$ cat src/rtl/regbank_dump.sv
// Read-side debug engine: freezes the core, walks every REGBANK register through one
// read port and streams {address, data} words out over a valid/ready interface.
module regbank_dump #(
  parameter int unsigned NREGS  = 32,
  parameter int unsigned SIZE   = 32,
  parameter int unsigned ADDR_W = 5
) (
  input  logic              CLK,
  input  logic              aRSTn,
  input  logic              START,
  output logic [ADDR_W-1:0] RD_ADDR,
  input  logic [SIZE-1:0]   RD_DATA,
  output logic              FREEZE,
  output logic              OUT_VALID,
  input  logic              OUT_READY,
  output logic [ADDR_W-1:0] OUT_ADDR,
  output logic [SIZE-1:0]   OUT_DATA,
  output logic              BUSY,
  output logic              DONE
);

  typedef enum logic [1:0] {IDLE, LOAD, SEND, FIN} state_t;

  localparam logic [ADDR_W-1:0] LAST_IDX = ADDR_W'(NREGS - 1);

  state_t            state;
  logic [ADDR_W-1:0] idx;

  // Dump sequencer; RD_ADDR is registered so LOAD gives the bank a full cycle to settle.
  always_ff @(posedge CLK) begin
    if (!aRSTn) begin
      state     <= IDLE;
      idx       <= '0;
      RD_ADDR   <= '0;
      FREEZE    <= 1'b0;
      OUT_VALID <= 1'b0;
      OUT_ADDR  <= '0;
      OUT_DATA  <= '0;
      BUSY      <= 1'b0;
      DONE      <= 1'b0;
    end else begin
      case (state)
        IDLE: begin
          if (START) begin
            state   <= LOAD;
            idx     <= '0;
            RD_ADDR <= '0;
            FREEZE  <= 1'b1;
            BUSY    <= 1'b1;
          end
        end
        LOAD: begin
          OUT_DATA  <= RD_DATA;
          OUT_ADDR  <= idx;
          OUT_VALID <= 1'b1;
          state     <= SEND;
        end
        SEND: begin
          if (OUT_READY) begin
            OUT_VALID <= 1'b0;
            if (idx == LAST_IDX) begin
              state  <= FIN;
              FREEZE <= 1'b0;
              DONE   <= 1'b1;
            end else begin
              state   <= LOAD;
              idx     <= idx + ADDR_W'(1);
              RD_ADDR <= idx + ADDR_W'(1);
            end
          end
        end
        FIN: begin
          DONE  <= 1'b0;
          BUSY  <= 1'b0;
          state <= IDLE;
        end
        default: state <= IDLE;
      endcase
    end
  end

endmodule

$ cat config.mk
export PLATFORM = ihp-sg13g2
export DESIGN_NAME = regbank_dump
export DESIGN_NICKNAME = d
export VERILOG_FILES = /design/src/rtl/regbank_dump.sv
export SDC_FILE = /design/constraint.sdc
export NUM_CORES = 1
export LEC_CHECK = 0
export ABC_AREA = 1
export BUFFER_PORTS_ARGS = -buffer_cell sg13g2_buf_4
export CORE_MARGIN = 20
export CORE_UTILIZATION = 54
export DETAILED_ROUTE_END_ITERATION = 10
export PLACE_DENSITY = 0.83
export SYNTH_ARGS = -nofsm -noshare
export SYNTH_HDL_FRONTEND = slang
export SYNTH_SLANG_ARGS = --single-unit
$ cat constraint.sdc
create_clock -name CLK -period 2.38 [get_ports CLK]
set_input_delay 0.119 -clock CLK [delete_from_list [all_inputs] [get_ports CLK]]
set_output_delay 0.119 -clock CLK [all_outputs]
set_load 0.01 [all_outputs]
* Yosys cells after proc, flatten, opt, wreduce, memory -nomap -nowiden *
Index checks and enable logic that the tools add are counted.

operators by class
  equal/unequal tests = 8
  reductions and logical operators = 11
  add/sub/neg operators = 1
  mux-type cells = 18

operator list
  cell                 count
  $mux 5               3
  $pmux 5 s2           1
  $ne 2x2->1 const B   4
  $pmux 1 s2           4
  $pmux 2 s4           1
  $reduce_and 4->1     2
  $reduce_bool 2->1    4
  $mux 1               6
  $mux 2               3
  $reduce_and 2->1     3
  $add 5x1->5 const B  1
  $eq 5x5->1 const B   1
  $eq 2x2->1 const B   2
  $reduce_and 3->1     1
  $eq 2x1->1 const B   1
  $logic_not 2->1      1

storage, ports and cells
  input bits = 36
  logic and storage cells = 46
  bits in registers = 48

* Depth between registers and ports, before layout *
  depth after elaboration = 4
  mapped depth = 9

* Worst setup path before layout *
No wires, ideal clock.

  path kind = reg-to-reg
  start = reg idx[0]
  end = reg DONE
  slack = 1.449 ns
  arrival = 0.805 ns
  library setup time = 0.126 ns
  period minus slack after synthesis = 0.931 ns
  stages on the path, launching flop included = 6
  path through = dfrbpq_1 -> nand2_2 -> nor3_2 -> nand3_1 -> nand2b_1 -> a21oi_1

between the ends
  cells in the longest elaborated chain, start to end = 3

ends and longest elaborated chain
  element                     line  text
  start, declared             27    logic [ADDR_W-1:0] idx;
  start signal, assigned      67    idx <= idx + ADDR_W'(1);
  $eq 5x5->1                  61    if (idx == LAST_IDX) begin
  $ne 2x2->1 (no line)        -
  $reduce_and 3->1 (no line)  -
  end signal, assigned        40    DONE <= 1'b0;
  end signal, assigned        64    DONE <= 1'b1;
  end signal, assigned        73    DONE <= 1'b0;
  end, declared               19    output logic DONE

No other way between the ends.
A chain may end at the register's enable or synchronous reset.

* Worst setup path in the final report *
  start = reg state[0]
  end = reg OUT_DATA[29]

between the ends
  cells in the longest elaborated chain, start to end = 1

ends and longest elaborated chain
  element                 line  text
  start, declared         26    state_t state;
  start signal, assigned  32    state <= IDLE;
  start signal, assigned  45    state <= LOAD;
  start signal, assigned  56    state <= SEND;
  $eq 2x1->1              42    case (state)
  end signal, assigned    38    OUT_DATA <= '0;
  end signal, assigned    53    OUT_DATA <= RD_DATA;
  end, declared           17    output logic [SIZE-1:0] OUT_DATA,

No other way between the ends.

==> flow_metrics.env <==
export IMPL_cp_required_ps=2480
export IMPL_powerDensity_nw_per_um2=323
export IMPL_wl_metal2_um=4680
export IMPL_numCtsBuffers=9
export IMPL_drv_cap=0
export IMPL_yosys_most_used_dff="dfrbpq_1"
export IMPL_clock_path_buffers=2
export IMPL_cpPeakStageDelay_ps=230
export IMPL_drt_initial_drc_count=83
export IMPL_stdcell_area_um2=5530
export IMPL_holdWs_ps=54.3
export IMPL_drv_fanout=0
export IMPL_route_final_wire_length_um=8330
export IMPL_synth_area_um2=3860
export IMPL_cpMostUsedCell="buf_1"
export IMPL_fp_dieH_um=125
export IMPL_antenna_left=0
export IMPL_wl_metal4_um=217
export IMPL_finalSetupTns_ps=0
export IMPL_hp_class="in2reg"
export IMPL_ctsResizeCount=0
export IMPL_fin_worst_skew_ps=3.14
export IMPL_p_leak_nw=110
export IMPL_pre_cts_slack_ps=1240
export IMPL_drc_errors=0
export IMPL_multiInputGateArea_um2=1130
export IMPL_overflow=0
export IMPL_cts_root_buffer="buf_4"
export IMPL_grt_setup_unrepaired="no"
export IMPL_dr_pass1_iters=4
export IMPL_rows=21
export IMPL_nFillCells=284
export IMPL_cp_cell_sequence="nand2_1 > buf_1 > buf_1 > buf_1 > o21ai_1 > a21oi_1"
export IMPL_cts_htree_levels=3
export IMPL_diodes=0
export IMPL_power_mw=1.79
export IMPL_grt_pass1_wl_um=12900
export IMPL_port_buffers=81
export IMPL_clk_latency_ps=230
export IMPL_crit_path_max_fanout=8
export IMPL_final_util=0.830
export IMPL_seq_area_um2=2350
export IMPL_fin_ws_ps=1230
export IMPL_cp_end_kind="register"
export IMPL_crit_path_start_kind="register"
export IMPL_dp_cells=370
export IMPL_viasPerCell=5.14
export IMPL_fin_crit_ps=1150
export IMPL_cts_tree="built"
export IMPL_wire_per_inst_um=22.0
export IMPL_grt_max_degree=9
export IMPL_worstMarginPinSlew_ps=275
export IMPL_taps=0
export IMPL_place_area_um2=5400
export IMPL_start_util=0.579
export IMPL_post_cts_setup_buffers=0
export IMPL_syn_inst=238
export IMPL_fin_crit_sh=0.484
export IMPL_final_hold_viol_count=0
export IMPL_ys_types=19
export IMPL_setup_viol=0
export IMPL_outcome="complete, no violations"
export IMPL_worstSetupPathType="reg2reg"
export IMPL_wl_metal3_um=3440
export IMPL_slew_headroom=0.890
export IMPL_gp_congestion=0.542
export IMPL_first_global_vias=1923
export IMPL_ys_seq_elements=48
export IMPL_synth_seq_area_share=0.609
export IMPL_core_area_um2=6670
export IMPL_cpMaxStageDelayCell="dfrbpq_1"
export IMPL_synthToLayoutAreaGrowth_pct=43.3
export IMPL_fin_nets=417
export IMPL_slew_violations=0
export IMPL_grt_usage=0.0764
export IMPL_final_common_cell="buf_4"
export IMPL_yosysWarnings=1
export IMPL_ir_drop_uv=4560
export IMPL_io_pins=82
export IMPL_fp_dieW_um=125
export IMPL_numClockSinks=48
export IMPL_arrival_ps=1250
export IMPL_max_freq_mhz=868
export IMPL_avgSynthCellArea_um2=16.2
export IMPL_vias=1947
export IMPL_cts_hold_buf=0
export IMPL_final_cells=379
export IMPL_clk_pin_slew_ps=50
export IMPL_antenna_found_initial=0
export IMPL_hpwl_um=7060
export IMPL_drive_gt1_frac=0.256
export IMPL_die_area_um2=15500
export IMPL_mostFrequentLayoutCells="90 x buf_4, 48 x dfrbpq_1, 48 x tiehi, 47 x inv_1, 44 x a21oi_1"
export IMPL_rrSetupSlack_ps=1230
## worst max-delay path: cells and delay by family, from the launching register on
kind            cells  cell delay [ps]
simple gates        1               70
compound gates      2              190
flops               1              230
buf+inv             3              540
## area by class of cell
class / instances / share of cell area
sequential: 48 / 0.425
timing repair buffer: 98 / 0.235
multi-input combinational: 127 / 0.204
tie: 48 / 0.0630
inverter: 49 / 0.0495
clock buffer: 9 / 0.0236
## layer usage
| metal | track usage | part of all wire | vias to the layer above |
|---|---|---|---|
| Metal2 | 0.203 | 0.56 | 861 |
| Metal4 | 0 | 0.026 | 0 |
| Metal1 | - | - | 1040 |
| Metal5 | 0 | 0 | - |
| Metal3 | 0.114 | 0.41 | 46 |
## synth_stat cells (all sizes together) (2+ instances only)
| cell | instances | area share |
|---|---|---|
| inv | 49 | 0.071 |
| dfrbpq | 48 | 0.61 |
| a21oi | 44 | 0.10 |
| o21ai | 37 | 0.087 |
| nand2 | 17 | 0.034 |
| buf | 13 | 0.025 |
| nor2 | 11 | 0.023 |
| nand3 | 8 | 0.019 |
| nor3 | 6 | 0.016 |
| nor2b | 2 | 0.0047 |
## cell families (layout without fill, tap and decap cells)
kind of cell / after synthesis / count (layout) / synth area share
compound gates: 82 / 82 / 0.194
buf+inv: 62 / 156 / 0.0964
flops: 48 / 48 / 0.609
other cells: 1 / 48 / 0.00188
simple gates: 45 / 45 / 0.0983
## path summary, 6_finish.rpt
kind,start,depth (start not counted),end
min,OUT_READY,2,OUT_VALID$_SDFFE_PN0P_
min reg2reg,OUT_DATA[5]$_SDFFE_PN0P_,2,OUT_DATA[5]$_SDFFE_PN0P_
max,state[0]$_SDFFE_PN0P_,6,OUT_DATA[29]$_SDFFE_PN0P_
max reg2reg,state[0]$_SDFFE_PN0P_,6,OUT_DATA[29]$_SDFFE_PN0P_
## power breakdown
part	total, mW	switching [mW]	internal, mW
logic	0.265	0.132	0.133
registers	1.22	0.0288	1.19
clock network	0.302	0.163	0.139
## flip-flops by register name, indices dropped and copies added, names as in the netlist
register   flops
BUSY           1
DONE           1
FREEZE         1
OUT_ADDR       5
OUT_DATA      32
OUT_VALID      1
idx            5
state          2
No activity file was read; power rests on OpenSTA's default activity.
